### src/rtl/axis_pkg.sv
// Shared definitions for the AXI-Stream packet FIFO slice.
package axis_pkg;

  localparam int unsigned BYTE_W = 8;

  typedef enum logic {
    ACCEPT  = 1'b0,
    DISCARD = 1'b1
  } fifo_state_e;

endpackage

### src/rtl/simple_dual_port_ram.sv
// Simple dual-port RAM: one write port, one read port with a registered,
// enable-gated output that holds its value while the enable is low.
module simple_dual_port_ram #(
  parameter int unsigned WIDTH     = 8,
  parameter int unsigned ADDR_BITS = 8
) (
  input  logic                 clk,
  input  logic                 wr_en_i,
  input  logic [ADDR_BITS-1:0] wr_addr_i,
  input  logic [WIDTH-1:0]     wr_data_i,
  input  logic                 rd_en_i,
  input  logic [ADDR_BITS-1:0] rd_addr_i,
  output logic [WIDTH-1:0]     rd_data_o
);

  logic [WIDTH-1:0] mem_q [0:(1<<ADDR_BITS)-1];
  logic [WIDTH-1:0] rd_data_q;

  always_ff @(posedge clk) begin
    if (wr_en_i) begin
      mem_q[wr_addr_i] <= wr_data_i;
    end
    if (rd_en_i) begin
      rd_data_q <= mem_q[rd_addr_i];
    end
  end

  assign rd_data_o = rd_data_q;

endmodule

### src/rtl/axis_packet_fifo.sv
// AXI-Stream FIFO with optional store-and-forward packet commit, error-packet
// dropping and oversize-packet discard.
module axis_packet_fifo
  import axis_pkg::*;
#(
  parameter int unsigned AXIS_BYTES     = 1,
  parameter int unsigned AXIS_USER_BITS = 1,
  parameter int unsigned LOG2_DEPTH     = 8,
  parameter int unsigned PACKET_MODE    = 1,
  parameter int unsigned DROP_ON_ERR    = 1
) (
  input  logic                          clk,
  input  logic                          sresetn,
  output logic                          axis_i_tready,
  input  logic                          axis_i_tvalid,
  input  logic                          axis_i_tlast,
  input  logic [BYTE_W*AXIS_BYTES-1:0]  axis_i_tdata,
  input  logic [AXIS_USER_BITS-1:0]     axis_i_tuser,
  input  logic                          axis_o_tready,
  output logic                          axis_o_tvalid,
  output logic                          axis_o_tlast,
  output logic [BYTE_W*AXIS_BYTES-1:0]  axis_o_tdata,
  output logic [AXIS_USER_BITS-1:0]     axis_o_tuser,
  output logic [LOG2_DEPTH:0]           level_o,
  output logic [LOG2_DEPTH:0]           pkt_count_o,
  output logic                          drop_o
);

  localparam int unsigned DW = BYTE_W * AXIS_BYTES;
  localparam int unsigned WW = 1 + DW + AXIS_USER_BITS;
  localparam int unsigned PW = LOG2_DEPTH + 1;

  fifo_state_e   state_q, state_d;
  logic [PW-1:0] wr_ptr_q, wr_ptr_d;
  logic [PW-1:0] commit_ptr_q, commit_ptr_d;
  logic [PW-1:0] rd_ptr_q, rd_ptr_d;
  logic [PW-1:0] level_q, level_d;
  logic [PW-1:0] pkt_count_q, pkt_count_d;
  logic          tvalid_q, tvalid_d;
  logic          drop_q, drop_d;

  logic          full;
  logic          in_progress;
  logic          overflow;
  logic          accept;
  logic          err_drop;
  logic          wr_en;
  logic          rd_en;
  logic          commit_inc;
  logic          out_dec;
  logic [WW-1:0] wr_word;
  logic [WW-1:0] rd_word;

  assign full = (wr_ptr_q[LOG2_DEPTH-1:0] == rd_ptr_q[LOG2_DEPTH-1:0]) &&
                (wr_ptr_q[LOG2_DEPTH] != rd_ptr_q[LOG2_DEPTH]);
  assign in_progress = (wr_ptr_q != commit_ptr_q);

  // A full memory holding only an uncommitted packet can never drain, so the
  // packet is abandoned; tready stays high so the source is not stalled.
  assign overflow = (PACKET_MODE != 0) && (state_q == ACCEPT) && full &&
                    in_progress && (rd_ptr_q == commit_ptr_q);

  assign axis_i_tready = (state_q == DISCARD) || !full || overflow;
  assign accept        = axis_i_tvalid && axis_i_tready;
  assign err_drop      = (PACKET_MODE != 0) && (DROP_ON_ERR != 0) &&
                         axis_i_tlast && axis_i_tuser[0];

  assign rd_en   = (rd_ptr_q != commit_ptr_q) && (!tvalid_q || axis_o_tready);
  assign out_dec = tvalid_q && axis_o_tready && axis_o_tlast;
  assign wr_word = {axis_i_tlast, axis_i_tdata, axis_i_tuser};

  always_comb begin
    state_d      = state_q;
    wr_ptr_d     = wr_ptr_q;
    commit_ptr_d = commit_ptr_q;
    rd_ptr_d     = rd_ptr_q;
    tvalid_d     = tvalid_q;
    drop_d       = 1'b0;
    wr_en        = 1'b0;
    commit_inc   = 1'b0;

    case (state_q)
      DISCARD: begin
        if (accept && axis_i_tlast) begin
          state_d = ACCEPT;
        end
      end
      default: begin
        if (overflow) begin
          wr_ptr_d = commit_ptr_q;
          drop_d   = 1'b1;
          if (!(accept && axis_i_tlast)) begin
            state_d = DISCARD;
          end
        end else if (accept) begin
          if (err_drop) begin
            wr_ptr_d = commit_ptr_q;
            drop_d   = 1'b1;
          end else begin
            wr_en    = 1'b1;
            wr_ptr_d = wr_ptr_q + PW'(1);
            if ((PACKET_MODE == 0) || axis_i_tlast) begin
              commit_ptr_d = wr_ptr_q + PW'(1);
            end
            commit_inc = axis_i_tlast;
          end
        end
      end
    endcase

    if (rd_en) begin
      rd_ptr_d = rd_ptr_q + PW'(1);
      tvalid_d = 1'b1;
    end else if (axis_o_tready) begin
      tvalid_d = 1'b0;
    end

    pkt_count_d = pkt_count_q + {{LOG2_DEPTH{1'b0}}, commit_inc}
                              - {{LOG2_DEPTH{1'b0}}, out_dec};
    level_d     = wr_ptr_d - rd_ptr_d;
  end

  always_ff @(posedge clk) begin
    if (!sresetn) begin
      state_q      <= ACCEPT;
      wr_ptr_q     <= '0;
      commit_ptr_q <= '0;
      rd_ptr_q     <= '0;
      level_q      <= '0;
      pkt_count_q  <= '0;
      tvalid_q     <= 1'b0;
      drop_q       <= 1'b0;
    end else begin
      state_q      <= state_d;
      wr_ptr_q     <= wr_ptr_d;
      commit_ptr_q <= commit_ptr_d;
      rd_ptr_q     <= rd_ptr_d;
      level_q      <= level_d;
      pkt_count_q  <= pkt_count_d;
      tvalid_q     <= tvalid_d;
      drop_q       <= drop_d;
    end
  end

  // The RAM read register doubles as the output register; it only loads on rd_en.
  simple_dual_port_ram #(
    .WIDTH     (WW),
    .ADDR_BITS (LOG2_DEPTH)
  ) u_ram (
    .clk       (clk),
    .wr_en_i   (wr_en),
    .wr_addr_i (wr_ptr_q[LOG2_DEPTH-1:0]),
    .wr_data_i (wr_word),
    .rd_en_i   (rd_en),
    .rd_addr_i (rd_ptr_q[LOG2_DEPTH-1:0]),
    .rd_data_o (rd_word)
  );

  assign {axis_o_tlast, axis_o_tdata, axis_o_tuser} = rd_word;
  assign axis_o_tvalid = tvalid_q;
  assign level_o       = level_q;
  assign pkt_count_o   = pkt_count_q;
  assign drop_o        = drop_q;

endmodule

### config.mk
export PLATFORM = asap7
export DESIGN_NAME = axis_packet_fifo
export DESIGN_NICKNAME = d
export VERILOG_FILES = /design/src/rtl/axis_pkg.sv /design/src/rtl/simple_dual_port_ram.sv /design/src/rtl/axis_packet_fifo.sv
export SDC_FILE = /design/constraint.sdc
export NUM_CORES = 2
export LEC_CHECK = 0
export BUFFER_PORTS_ARGS = -buffer_cell BUFx2_ASAP7_75t_R
export CORE_AREA = 0.5 0.5 53.4 53.6
export CORNER = TC
export CTS_CLUSTER_DIAMETER = 8
export DETAILED_ROUTE_END_ITERATION = 7
export DIE_AREA = 0 0 53.9 54.1
export GPL_TIMING_DRIVEN = 0
export PLACE_DENSITY = 0.94
export SLEW_MARGIN = 40
export SYNTH_ARGS = -nofsm -noshare
export SYNTH_HDL_FRONTEND = slang
export SYNTH_SLANG_ARGS = --single-unit
### constraint.sdc
# times in ps, capacitances in fF
create_clock -name clk -period 1150 [get_ports clk]
set_clock_uncertainty 15 [all_clocks]
set_input_delay 230 -clock clk [delete_from_list [all_inputs] [get_ports clk]]
set_output_delay 230 -clock clk [all_outputs]
set_load 2 [all_outputs]
### asap7_excerpts/config.mk
# Some lines of asap7/config.mk
# The design's config.mk overrides what is set with ?=.
export DONT_USE_CELLS          = *x1p*_ASAP7* *xp*_ASAP7*
export DONT_USE_CELLS          += SDF* ICG*
export PLACE_DENSITY ?= 0.60
export MIN_ROUTING_LAYER       ?= M2
export MIN_CLK_ROUTING_LAYER   ?= M4
export MAX_ROUTING_LAYER       ?= M7
### asap7_excerpts/tech.lef
# Some lines of asap7/lef/asap7_tech_1x_201209.lef
LAYER M1
  TYPE ROUTING ;
  DIRECTION VERTICAL ;
  PITCH 0.036 ;
  WIDTH 0.018 ;
END M1
LAYER M2
  TYPE ROUTING ;
  DIRECTION HORIZONTAL ;
  WIDTH 0.018 ;
  PITCH 0.045 0.036 ;
END M2
LAYER M3
  TYPE ROUTING ;
  DIRECTION VERTICAL ;
  PITCH 0.036 ;
  WIDTH 0.018 ;
END M3
LAYER M4
  TYPE ROUTING ;
  DIRECTION HORIZONTAL ;
  PITCH 0.048 ;
  WIDTH 0.024 ;
END M4
LAYER M5
  TYPE ROUTING ;
  DIRECTION VERTICAL ;
  PITCH 0.048 ;
  WIDTH 0.024 ;
END M5
LAYER M6
  TYPE ROUTING ;
  DIRECTION HORIZONTAL ;
  PITCH 0.064 ;
  WIDTH 0.032 ;
END M6
LAYER M7
  TYPE ROUTING ;
  DIRECTION VERTICAL ;
  PITCH 0.064 ;
  WIDTH 0.032 ;
  TYPE ROUTING ;
  DIRECTION VERTICAL ;
END M7
# Some lines of asap7/lef/asap7sc7p5t_28_R_1x_220121a.lef
SITE asap7sc7p5t
  CLASS CORE ;
  SIZE 0.054 BY 0.270 ;
END asap7sc7p5t
### asap7_excerpts/setRC.tcl
# Some lines of asap7/setRC.tcl
# Resistance in kohm and capacitance in fF, per um of wire. Final timing uses extracted values instead.
set_layer_rc -layer M2 -resistance 4.62311E-02 -capacitance 1.84542E-01
set_layer_rc -layer M3 -resistance 3.63251E-02 -capacitance 1.53955E-01
set_layer_rc -layer M4 -resistance 2.03083E-02 -capacitance 1.89434E-01
set_layer_rc -layer M5 -resistance 1.93005E-02 -capacitance 1.71593E-01
set_layer_rc -layer M6 -resistance 1.18619E-02 -capacitance 1.76146E-01
set_layer_rc -layer M7 -resistance 1.25311E-02 -capacitance 1.47030E-01
set_wire_rc -signal -resistance 3.23151E-02 -capacitance 1.73323E-01
set_wire_rc -clock -resistance 5.13971E-02 -capacitance 1.44549E-01
### asap7_excerpts/cells.lib
/* An excerpt, not the whole library; the values are those that the flow read. Cells: for some kinds
   of gate, the type with the most instances after synthesis. It also covers part of the worst setup
   path after synthesis. Some of that path's arcs have their delay table, with only the index points
   near the path's slews and loads. Where several tables fit an arc's edges, the slowest sets its
   delay; tables that set no delay on this path are left out. All files have the units and
   conditions of the first. Everything else is left out. */
/* asap7/lib/NLDM/asap7sc7p5t_AO_RVT_TT_nldm_211120.lib.gz */
library (asap7sc7p5t_AO_RVT_TT_nldm_211120) {
  delay_model : table_lookup;
  capacitive_load_unit (1,ff);
  leakage_power_unit : "1pW";
  time_unit : "1ps";
  voltage_unit : "1V";
  nom_temperature : 25;
  nom_voltage : 0.7;
  operating_conditions (PVT_0P7V_25C) {
    process : 1;
    temperature : 25;
    voltage : 0.7;
  }
  lu_table_template (delay_template_7x7_x1) {
    variable_1 : input_net_transition;
    variable_2 : total_output_net_capacitance;
  }
  cell (AO211x2_ASAP7_75t_R) {
    area : 0.23328;
    pin (Y) {
      direction : output;
      function : "(A1 * A2) + (B) + (C)";
      timing () {
        related_pin : "A1";
        timing_sense : positive_unate;
        timing_type : combinational;
        cell_rise (delay_template_7x7_x1) {
          index_1 ("10, 20, 40");
          index_2 ("1.44, 2.88");
          values ( \
            "28.5123, 32.4394", \
            "31.5624, 35.4667", \
            "38.0272, 41.8982" \
          );
        }
      }
    }
    pin (A1) {
      direction : input;
      capacitance : 0.904652;
      rise_capacitance : 0.889725;
      fall_capacitance : 0.904652;
    }
    pin (A2) {
      direction : input;
      capacitance : 0.85239;
      rise_capacitance : 0.844793;
      fall_capacitance : 0.85239;
    }
    pin (B) {
      direction : input;
      capacitance : 0.820134;
      rise_capacitance : 0.806436;
      fall_capacitance : 0.820134;
    }
    pin (C) {
      direction : input;
      capacitance : 0.859869;
      rise_capacitance : 0.859869;
      fall_capacitance : 0.858046;
    }
  }
  cell (AO21x1_ASAP7_75t_R) {
    area : 0.08748;
    leakage_power () {
      value : 121.333;
    }
    pin (Y) {
      direction : output;
      function : "(A1 * A2) + (B)";
    }
    pin (A1) {
      direction : input;
      capacitance : 0.556025;
      rise_capacitance : 0.556025;
      fall_capacitance : 0.547479;
    }
    pin (A2) {
      direction : input;
      capacitance : 0.57002;
      rise_capacitance : 0.57002;
      fall_capacitance : 0.56961;
    }
    pin (B) {
      direction : input;
      capacitance : 0.570737;
      rise_capacitance : 0.56451;
      fall_capacitance : 0.570737;
    }
  }
}
/* asap7/lib/NLDM/asap7sc7p5t_INVBUF_RVT_TT_nldm_220122.lib.gz */
library (asap7sc7p5t_INVBUF_RVT_TT_nldm_211120) {
  lu_table_template (delay_template_7x7_x1) {
    variable_1 : input_net_transition;
    variable_2 : total_output_net_capacitance;
  }
  cell (BUFx2_ASAP7_75t_R) {
    area : 0.0729;
    leakage_power () {
      value : 136.426;
    }
    pin (Y) {
      direction : output;
      function : "A";
      timing () {
        related_pin : "A";
        timing_sense : positive_unate;
        timing_type : combinational;
        cell_fall (delay_template_7x7_x1) {
          index_1 ("5, 10");
          index_2 ("1.44, 2.88, 5.76, 11.52");
          values ( \
            "18.469, 21.5177, 26.7805, 36.4587", \
            "20.1543, 23.2247, 28.4881, 38.1668" \
          );
        }
      }
    }
    pin (A) {
      direction : input;
      capacitance : 0.534279;
      rise_capacitance : 0.534279;
      fall_capacitance : 0.53423;
    }
  }
}
/* asap7/lib/NLDM/asap7sc7p5t_OA_RVT_TT_nldm_211120.lib.gz */
library (asap7sc7p5t_OA_RVT_TT_nldm_211120) {
  lu_table_template (delay_template_7x7_x1) {
    variable_1 : input_net_transition;
    variable_2 : total_output_net_capacitance;
  }
  cell (OA31x2_ASAP7_75t_R) {
    area : 0.2187;
    pin (Y) {
      direction : output;
      function : "(A1 * B1) + (A2 * B1) + (A3 * B1)";
      timing () {
        related_pin : "B1";
        timing_sense : positive_unate;
        timing_type : combinational;
        when : "(A1 * !A2 * !A3)";
        cell_rise (delay_template_7x7_x1) {
          index_1 ("5, 10, 20");
          index_2 ("1.44, 2.88");
          values ( \
            "28.0152, 32.0195", \
            "29.2704, 33.29", \
            "31.6388, 35.6605" \
          );
        }
      }
    }
    pin (A1) {
      direction : input;
      capacitance : 0.881756;
      rise_capacitance : 0.865563;
      fall_capacitance : 0.881756;
    }
    pin (A2) {
      direction : input;
      capacitance : 0.886317;
      rise_capacitance : 0.871746;
      fall_capacitance : 0.886317;
    }
    pin (A3) {
      direction : input;
      capacitance : 1.06364;
      rise_capacitance : 1.06364;
      fall_capacitance : 1.06217;
    }
    pin (B1) {
      direction : input;
      capacitance : 0.5018;
      rise_capacitance : 0.5018;
      fall_capacitance : 0.494049;
    }
  }
}
/* asap7/lib/NLDM/asap7sc7p5t_SEQ_RVT_TT_nldm_220123.lib */
library (asap7sc7p5t_SEQ_RVT_TT_nldm_220123) {
  cell (DFFHQNx1_ASAP7_75t_R) {
    area : 0.2916;
    leakage_power () {
      value : 229.737;
    }
    pin (QN) {
      direction : output;
      function : "IQN";
    }
    pin (CLK) {
      direction : input;
      capacitance : 0.474736;
      rise_capacitance : 0.474467;
      fall_capacitance : 0.474736;
    }
    pin (D) {
      direction : input;
      capacitance : 0.558822;
      rise_capacitance : 0.558822;
      fall_capacitance : 0.555706;
    }
    ff (IQN,IQNN) {
      clocked_on : "CLK";
      next_state : "!D";
    }
  }
}
/* asap7/lib/NLDM/asap7sc7p5t_SIMPLE_RVT_TT_nldm_211120.lib.gz */
library (asap7sc7p5t_SIMPLE_RVT_TT_nldm_211120) {
  lu_table_template (delay_template_7x7_x1) {
    variable_1 : input_net_transition;
    variable_2 : total_output_net_capacitance;
  }
  cell (AND2x2_ASAP7_75t_R) {
    area : 0.08748;
    leakage_power () {
      value : 149.786;
    }
    pin (Y) {
      direction : output;
      function : "(A * B)";
      timing () {
        related_pin : "A";
        timing_sense : positive_unate;
        timing_type : combinational;
        cell_fall (delay_template_7x7_x1) {
          index_1 ("10, 20, 40");
          index_2 ("1.44, 2.88");
          values ( \
            "21.725, 24.9537", \
            "25.4196, 28.5315", \
            "32.0602, 35.2617" \
          );
        }
      }
    }
    pin (A) {
      direction : input;
      capacitance : 0.483326;
      rise_capacitance : 0.483326;
      fall_capacitance : 0.470103;
    }
    pin (B) {
      direction : input;
      capacitance : 0.526322;
      rise_capacitance : 0.526025;
      fall_capacitance : 0.526322;
    }
  }
  cell (FAx1_ASAP7_75t_R) {
    area : 0.20412;
    pin (CON) {
      direction : output;
      function : "(!A * !B) + (!A * !CI) + (!B * !CI)";
      timing () {
        related_pin : "CI";
        timing_sense : negative_unate;
        timing_type : combinational;
        when : "(!A * B)";
        cell_rise (delay_template_7x7_x1) {
          index_1 ("10, 20, 40");
          index_2 ("1.44, 2.88");
          values ( \
            "25.8776, 37.3081", \
            "28.9828, 40.3977", \
            "35.5839, 47.0042" \
          );
        }
      }
    }
    pin (SN) {
      direction : output;
      function : "(A * B * !CI) + (A * !B * CI) + (!A * B * CI) + (!A * !B * !CI)";
    }
    pin (A) {
      direction : input;
      capacitance : 1.82696;
      rise_capacitance : 1.82329;
      fall_capacitance : 1.82696;
    }
    pin (B) {
      direction : input;
      capacitance : 1.99671;
      rise_capacitance : 1.99586;
      fall_capacitance : 1.99671;
    }
    pin (CI) {
      direction : input;
      capacitance : 1.49446;
      rise_capacitance : 1.4923;
      fall_capacitance : 1.49446;
    }
  }
  cell (NAND2x1_ASAP7_75t_R) {
    area : 0.08748;
    pin (Y) {
      direction : output;
      function : "(!A) + (!B)";
      timing () {
        related_pin : "A";
        timing_sense : negative_unate;
        timing_type : combinational;
        cell_rise (delay_template_7x7_x1) {
          index_1 ("10, 20, 40");
          index_2 ("0.72, 1.44, 2.88, 5.76");
          values ( \
            "12.0925, 15.154, 20.9162, 32.3863", \
            "15.7507, 18.7545, 24.5881, 36.0576", \
            "21.3315, 25.3203, 32.1452, 43.7216" \
          );
        }
      }
    }
    pin (A) {
      direction : input;
      capacitance : 0.990183;
      rise_capacitance : 0.990183;
      fall_capacitance : 0.953971;
    }
    pin (B) {
      direction : input;
      capacitance : 0.990331;
      rise_capacitance : 0.988843;
      fall_capacitance : 0.990331;
    }
  }
  cell (NOR2x1_ASAP7_75t_R) {
    area : 0.08748;
    leakage_power () {
      value : 82.0628;
    }
    pin (Y) {
      direction : output;
      function : "(!A * !B)";
    }
    pin (A) {
      direction : input;
      capacitance : 1.00136;
      rise_capacitance : 0.963743;
      fall_capacitance : 1.00136;
    }
    pin (B) {
      direction : input;
      capacitance : 1.01718;
      rise_capacitance : 1.01718;
      fall_capacitance : 1.01471;
    }
  }
  cell (OR3x2_ASAP7_75t_R) {
    area : 0.10206;
    pin (Y) {
      direction : output;
      function : "(A) + (B) + (C)";
      timing () {
        related_pin : "C";
        timing_sense : positive_unate;
        timing_type : combinational;
        cell_rise (delay_template_7x7_x1) {
          index_1 ("40, 80, 160");
          index_2 ("1.44, 2.88, 5.76");
          values ( \
            "26.9365, 30.2379, 36.2818", \
            "34.2082, 37.5848, 43.6969", \
            "43.6812, 47.3125, 53.4683" \
          );
        }
      }
    }
    pin (A) {
      direction : input;
      capacitance : 0.59146;
      rise_capacitance : 0.59146;
      fall_capacitance : 0.590717;
    }
    pin (B) {
      direction : input;
      capacitance : 0.551112;
      rise_capacitance : 0.539741;
      fall_capacitance : 0.551112;
    }
    pin (C) {
      direction : input;
      capacitance : 0.58047;
      rise_capacitance : 0.568895;
      fall_capacitance : 0.58047;
    }
  }
}
* After elaboration in Yosys (flattened, before gate mapping)
Memories as Yosys holds them, arrays and structs flattened. A register that Yosys moved wholly into a read port is not among the register bits.
Cells that the tools add are included.
** Storage, ports and cells
- Flip-flop bits (word level) :: 48
- Bits in latches :: 0
- Memory bits (writable) :: 2560
- Memory bits (read-only) :: 0
- Input port bits :: 14
- Output and inout bits :: 31
- Word-level logic and storage cells :: 64
- Memories :: 1
** Operators by class
- Add/subtract/negate cells :: 5
- $mul :: 0
- Divide/modulo/power cells :: 0
- $lt $le $gt $ge :: 0
- Equal/unequal tests :: 5
- Shift-type cells :: 0
- Mux-type cells :: 23
- Bitwise gates (word level) :: 4
- Reduce and logical (&&, ||, !) cells :: 18
** Memories
- u_ram.mem_q :: words 256, width 10, read ports 1, clocked after memory_dff 1, wr ports 1, RTL line simple_dual_port_ram.sv:16 : logic [WIDTH-1:0] mem_q [0:(1<<ADDR_BITS)-1];
** Operators by type and width (number)
- 9-bit two-way mux :: 5
- 9-bit by 1-bit adder with 9-bit output (second input constant) :: 2
- 1-bit two-way mux :: 18
- 9-bit != test :: 2
- 1-bit logical AND :: 10
- 9-bit by 1-bit adder with 9-bit output :: 1
- 9-bit == test :: 1
- 9-bit by 1-bit subtractor with 9-bit output :: 1
- 9-bit subtractor :: 1
- 8-bit == test :: 1
- 5-bit AND reduction :: 1
- 1-bit inverter :: 4
- 1-bit logical OR :: 3
- 1-bit logical NOT :: 2
- 2-bit nonzero test :: 1
- 2-bit OR reduction :: 1
- 1-bit != test :: 1

* Logic depth before layout (Yosys ltp)
- Depth in word-level cells :: 12
- Depth in mapped cells :: 20
- Mapped depth without buffers :: 17

* Cells and area by module
A second synthesis with hierarchy kept.
** Second synthesis, totals
- Cell total of the unflattened synthesis :: 13896
- Area total of the unflattened synthesis :: 1785.788 um2
** By module, submodules not included
- simple_dual_port_ram :: instances 1, cells each 13489, area each 1733.504 um2, seq. area each 749.412 um2
- axis_packet_fifo :: instances 1, cells each 407, area each 52.284 um2, seq. area each 13.997 um2

* Worst setup path after synthesis
Ideal clock, no wire load.
- Kind :: input -> register
- From :: input axis_i_tlast
- To :: register level_q[8], in the netlist level_o[8]
- Library setup time :: 20.3 ps
- Arrival :: 654.4 ps
- Required time :: 1114.7 ps
- Path slack :: 460.4 ps
- Cell stages on the path :: 16
- Path buffers :: 1
- Cells stage by stage :: BUFx2 -> NAND2x1 -> OR3x2 -> AND2x2 -> AND3x1 -> OAI21x1 -> OA21x2 -> AND2x2 -> FAx1 -> INVx1 -> NAND2x1 -> OA31x2 -> AO31x2 -> MAJx2 -> AO211x2 -> AO221x2
** Between the ends
- Cells in the longest elaborated chain, start to end :: 6
** RTL lines
- start, declared :: RTL line axis_packet_fifo.sv:16 : input logic axis_i_tlast,
- 1-bit logical AND :: RTL line axis_packet_fifo.sv:66 : axis_i_tlast && axis_i_tuser[0];
- 9-bit two-way mux :: RTL line axis_packet_fifo.sv:96 : if (err_drop) begin
- 9-bit two-way mux :: RTL line axis_packet_fifo.sv:95 : end else if (accept) begin
- 9-bit two-way mux :: RTL line axis_packet_fifo.sv:89 : if (overflow) begin
- 9-bit two-way mux :: RTL line axis_packet_fifo.sv:82 : case (state_q)
- 9-bit subtractor :: RTL line axis_packet_fifo.sv:120 : level_d = wr_ptr_d - rd_ptr_d;
- end signal, assigned :: RTL line axis_packet_fifo.sv:138 : level_q <= level_d;
- end, declared :: RTL line axis_packet_fifo.sv:37 : logic [PW-1:0] level_q, level_d;
Every way passes these cells.
A chain may end at the register's enable or synchronous reset.

* Final worst setup path
- From :: register rd_ptr_q[1]
- To :: register level_q[8], in the netlist level_o[8]
** Between the ends
- Elaborated cells on any way between the ends :: 18
- Those cells by class :: add/sub: 2; eq/ne: 3; mux: 4; reduce/logical: 9
** RTL lines
- start, declared :: RTL line axis_packet_fifo.sv:36 : logic [PW-1:0] rd_ptr_q, rd_ptr_d;
- start signal, assigned :: RTL line axis_packet_fifo.sv:137 : rd_ptr_q <= rd_ptr_d;
- parallel branches: the longest is 2 deep, another holds 9-bit by 1-bit adder with 9-bit output
- 9-bit two-way mux * :: RTL line axis_packet_fifo.sv:111 : if (rd_en) begin
- net rd_ptr_d[1] :: RTL line axis_packet_fifo.sv:36
- 9-bit subtractor * :: RTL line axis_packet_fifo.sv:120
Mark *: on every way through the listed nets, which the timed path passes.

* Use of the excerpt's cells after synthesis
** Cells by type
- AO21x1 :: number 4154, total area 363.392 um2
- DFFHQNx1 :: number 2618, total area 763.409 um2
- NOR2x1 :: number 2561, total area 224.036 um2
- AND2x2 :: number 1294, total area 113.199 um2
- BUFx2 :: number 1178, total area 85.876 um2
- NAND2x1 :: number 297, total area 25.982 um2
- OA31x2 :: number 12, total area 2.624 um2
- AO211x2 :: number 4, total area 0.933 um2
- FAx1 :: number 3, total area 0.612 um2
- OR3x2 :: number 1, total area 0.102 um2
- types not in the excerpt (41) :: number 2154, total area 226.515 um2
- all cells :: number 14276, total area 1806.681 um2

* Worst setup path after synthesis, arc by arc
Ideal clock, no wire load.
** Launch
- Kind :: input -> register
- Arrival at the input port :: 230.0 ps
** Arcs
- BUFx2 :: arc A to Y, edge in and out fall to fall, input transition 0.0 ps, fanout 8, output load 4.78 fF, arc delay 23.3 ps
- NAND2x1 :: arc A to Y, edge in and out fall to rise, input transition 20.5 ps, fanout 9, output load 5.16 fF, arc delay 33.8 ps
- OR3x2 :: arc C to Y, edge in and out rise to rise, input transition 52.4 ps, fanout 6, output load 3.70 fF, arc delay 34.2 ps
- AND2x2 :: arc B to Y, edge in and out rise to rise, input transition 20.6 ps, fanout 5, output load 4.23 fF, arc delay 30.8 ps
- AND3x1 :: arc C to Y, edge in and out rise to rise, input transition 24.5 ps, fanout 1, output load 0.95 fF, arc delay 27.9 ps
- OAI21x1 :: arc A2 to Y, edge in and out rise to fall, input transition 15.1 ps, fanout 1, output load 0.57 fF, arc delay 9.7 ps
- OA21x2 :: arc B to Y, edge in and out fall to fall, input transition 15.9 ps, fanout 3, output load 2.49 fF, arc delay 23.0 ps
- AND2x2 :: arc A to Y, edge in and out fall to fall, input transition 15.0 ps, fanout 2, output load 2.05 fF, arc delay 24.9 ps
- FAx1 :: arc CI to CON, edge in and out fall to rise, input transition 12.0 ps, fanout 2, output load 1.49 fF, arc delay 26.9 ps
- INVx1 :: arc A to Y, edge in and out rise to fall, input transition 47.0 ps, fanout 2, output load 2.45 fF, arc delay 23.9 ps
- NAND2x1 :: arc A to Y, edge in and out fall to rise, input transition 26.9 ps, fanout 1, output load 0.50 fF, arc delay 16.7 ps
- OA31x2 :: arc B1 to Y, edge in and out rise to rise, input transition 15.9 ps, fanout 1, output load 1.02 fF, arc delay 29.5 ps
- AO31x2 :: arc A3 to Y, edge in and out rise to rise, input transition 12.3 ps, fanout 4, output load 3.84 fF, arc delay 28.4 ps
- MAJx2 :: arc C to Y, edge in and out rise to rise, input transition 23.5 ps, fanout 4, output load 3.30 fF, arc delay 32.3 ps
- AO211x2 :: arc A1 to Y, edge in and out rise to rise, input transition 20.8 ps, fanout 1, output load 0.46 fF, arc delay 29.2 ps
- AO221x2 :: arc A1 to Y, edge in and out rise to rise, input transition 9.2 ps, fanout 1, output load 0.56 fF, arc delay 30.0 ps
** At the end point
- Arrival :: 654.4 ps
- Required time :: 1114.7 ps
- Path slack :: 460.4 ps

==> metrics.md <==
| Metric | Value |
|---|---|
| Num rows | 196 |
| CTS buffer count | 155 |
| Die height | 54.1 µm |
| Peak fanout along the critical path | 10 |
| RSZ-0062 raised after global routing | false |
| Min-Delay Startpoint | u_ram.mem_q[255][2] |
| Worst Tran Pin Value | 207 ps |
| Detailed Place HPWL | 57400 µm |
| Worst Reg2Reg Path Length in Cells | 15 |
| Async SR Flop Fraction | 0% |
| Crit-path slowest cell | BUFx2 |
| Final Hold Fails | 0 |
| Area growth from synthesis to layout | 6.19% |
| Clock-pin slew on the worst setup and hold paths | 24 ps |
| CTS root buf | BUFx16f |
| Max IR drop VDD | 3050 µV |
| Routed len/inst | 5.64 µm |
| Syn avg cell area | 0.127 µm² |
| Pwr dens | 4490 nW/µm² |
| WP data required | 1248 ps |
| Hold Path Sink | u_ram.mem_q[255][2] |
| Delay of the slowest critical-path stage | 89 ps |
| WP data arrival | 891 ps |
| Yosys reg bits | 2618 |
| Delay-heaviest family, CP | buffers and inverters |
| Top-count cell post-synth | AO21x1 |
| Number of synthesis warnings | 1 |
| Worst hold path type | reg2reg |
| Slew Viols, Final | 0 |
| Largest net degree at the start of global routing | 27 |
| Synth unique cells | 51 |
| CTS resizes | 0 |
| Gr usage total | 33.6% |
| Final net count | 14.5k |
| Yosys top cell by area | DFFHQNx1 |
| Ports | 45 |
| IO buf count | 35 |
| Grt total ovfl | 0 |
| Fmax | 1260 MHz |
| Share of cells above drive strength 1 | 26.7% |
| Setup Buffers After CTS | 0 |
| Total number of vias | 163k |
| M4 Usage GRT | 31.9% |
| Die area | 2920 µm² |
| R2r startpoint | rd_ptr_q[1] |
| CORE AREA | 2790 µm² |
| Minimum clock period | 793 ps |
| M2 Use GR | 51.4% |
| First-pass GRT wire length | 107000 µm |
| Top-area cell type share of the netlist area | 42.3% |
| R2R Setup Slk | 357 ps |
| Placed instance count | 14.9k |
| Critical path capture point type | flop |
| Worst-Skew Late Latency | 134 ps |
| Post-CTS Hold Fix Bufs | 0 |
| Synth area leaders | DFFHQNx1 (42%), AO21x1 (20%), NOR2x1 (12%) |
| CP dominant cell by count | BUFx2 |
| Non-Filler Instances | 15.2k |
| DRC viols | 0 |
| Htree depth | 4 |
| CTS Buffer Depth | 4 |
| Setup ws final | 357 ps |
| Max-Cap Viols | 0 |
| WL final | 85600 µm |
| Initial DRT Pass Iterations | 7 |
| Synthesized cell area | 1810 µm² |
| Fin crit share | 69.0% |
| CTS tree | built |
| Sequential fraction of the synthesis area | 42.3% |
| Synth cell count leaders | AO21x1 (4154), DFFHQNx1 (2618), NOR2x1 (2561) |
| Reg-to-reg endpoint | level_o[8] |
| Vias in the first global route | 127k |
| Routability cong. | 0.879 |
| Worst slew margin | 35.4% |
| Buf/Inv on CP | 7 |
| Critical path type | reg2reg |
| Setup TNS | 0 ps |
| Via density | 10.7 |
| Initial core utilization | 64.6% |
| Outcome | completed |
| Post-synth top flop | DFFHQNx1 |
| Syn nets | 14.3k |
| Final setup viols | 0 |
| Startpoint types | flop |
| Setup slack at placement | 410 ps |
| Hold path depth | 2 |
| Routed Antenna Nets | 0 |
| # clock sinks | 2618 |
| CP cell instances | BUFx6f, INVx2, BUFx2, BUFx2, BUFx2, BUFx2, XNOR2x2, FAx1, INVx1, NAND2x1, OA31x2, AO31x2, MAJx2, AO211x2, AO221x2 |
| Leak pwr | 2020 nW |
| Grt peak-use layer | M3 |
| Ant diodes | 0 |
| GRT M3 Usage | 51.5% |
| Post-Synthesis Cells | 14.3k |
| Die width | 53.9 µm |
| First-iteration detailed-routing DRC count | 7365 |
==> per-layer routing <==
metal  wire length (µm)  part of all wire, %
M2                15000                   18
M3                30000                   35
M4                21600                   25
M5                12900                   15
M6                 4880                  5.7
M7                 1230                  1.4
==> worst register-to-register path: stages, from the launching register on <==
cell and delay (ps):
DFFHQNx1 53, BUFx6f 27, INVx2 45, BUFx2 80, BUFx2 85, BUFx2 92
BUFx2 80, XNOR2x2 67, FAx1 33, INVx1 26, NAND2x1 19, OA31x2 31
AO31x2 31, MAJx2 36, AO211x2 31, AO221x2 31
==> placed cells by master (no fill, tap or decap), drive strengths merged, types with 10 or more instances in the layout <==
cell type	count
AO21	4154
DFFHQN	2618
NOR2	2561
BUF	1713
AND2	1304
OA211	459
NAND2	298
INV	251
AND3	201
OR3	167
AOI21	163
OR2	157
OA21	122
OAI22	90
OAI21	80
AO221	60
AOI211	43
XNOR2	38
CKINVDC	22
XOR2	13
OA31	12
AND4	10
==> through the flow <==
step	power, mW	cell area, µm²	util (%)	hold slack (ps)
2_1_floorplan	4.44	1810	-	48.3
3_3_place_gp	5.66	1830	65.4	49.4
5_1_grt	8.35	1920	68.6	52.7
6_report	8.62	1920	68.6	50.3
4_1_cts	8.19	1920	68.6	50.4
3_5_place_dp	5.67	1830	65.4	49.8
==> power breakdown <==
group          internal, mW  switching [mW]  total, mW
registers              2.80          0.0456       2.85
clock network          1.59            1.08       2.67
logic                 0.800            2.30       3.10
total                  5.19            3.43       8.62
==> how the worst max path moves through the flow <==
stage | slack (ps) | end | cells after the start | start
6_report | 357 | level_o[8] | 15 | rd_ptr_q[1]
5_1_grt | 389 | level_o[8] | 15 | rd_ptr_q[1]
4_1_cts | 423 | level_o[8] | 15 | rd_ptr_q[1]
3_5_place_dp | 410 | level_o[8] | 16 | axis_i_tlast
3_3_place_gp | 416 | level_o[8] | 16 | axis_i_tlast
2_1_floorplan | 460 | level_o[8] | 16 | axis_i_tlast
==> cell type report <==
class / count / area [µm²]
Timing Repair Buffer: 47 / 4.21
Tap cell: 590 / 17.2
Clock inverter: 44 / 9.93
Fill cell: 12200 / 876
Sequential cell: 2618 / 763
Inverter: 229 / 10.1
Clock buffer: 227 / 80.4
Multi-Input combinational cell: 9990 / 919
Buffer: 1439 / 114
==> sequential cells by signal, summed over array words and instances (netlist names), 9 cells and up <==
signal and flops:
wr_ptr_q 9, level_o 9, rd_ptr_q 9, commit_ptr_q 9
u_ram.mem_q 2560, u_ram.rd_data_o 10, pkt_count_o 9
==> cell families after synthesis <==
family	share of synthesized area, %
buf+inv	6.85
compound gates	27.4
fa+ha+maj	0.0557
simple gates	23.0
flops	42.3
xor+xnor	0.455
Power figures use the tool's default switching activity.
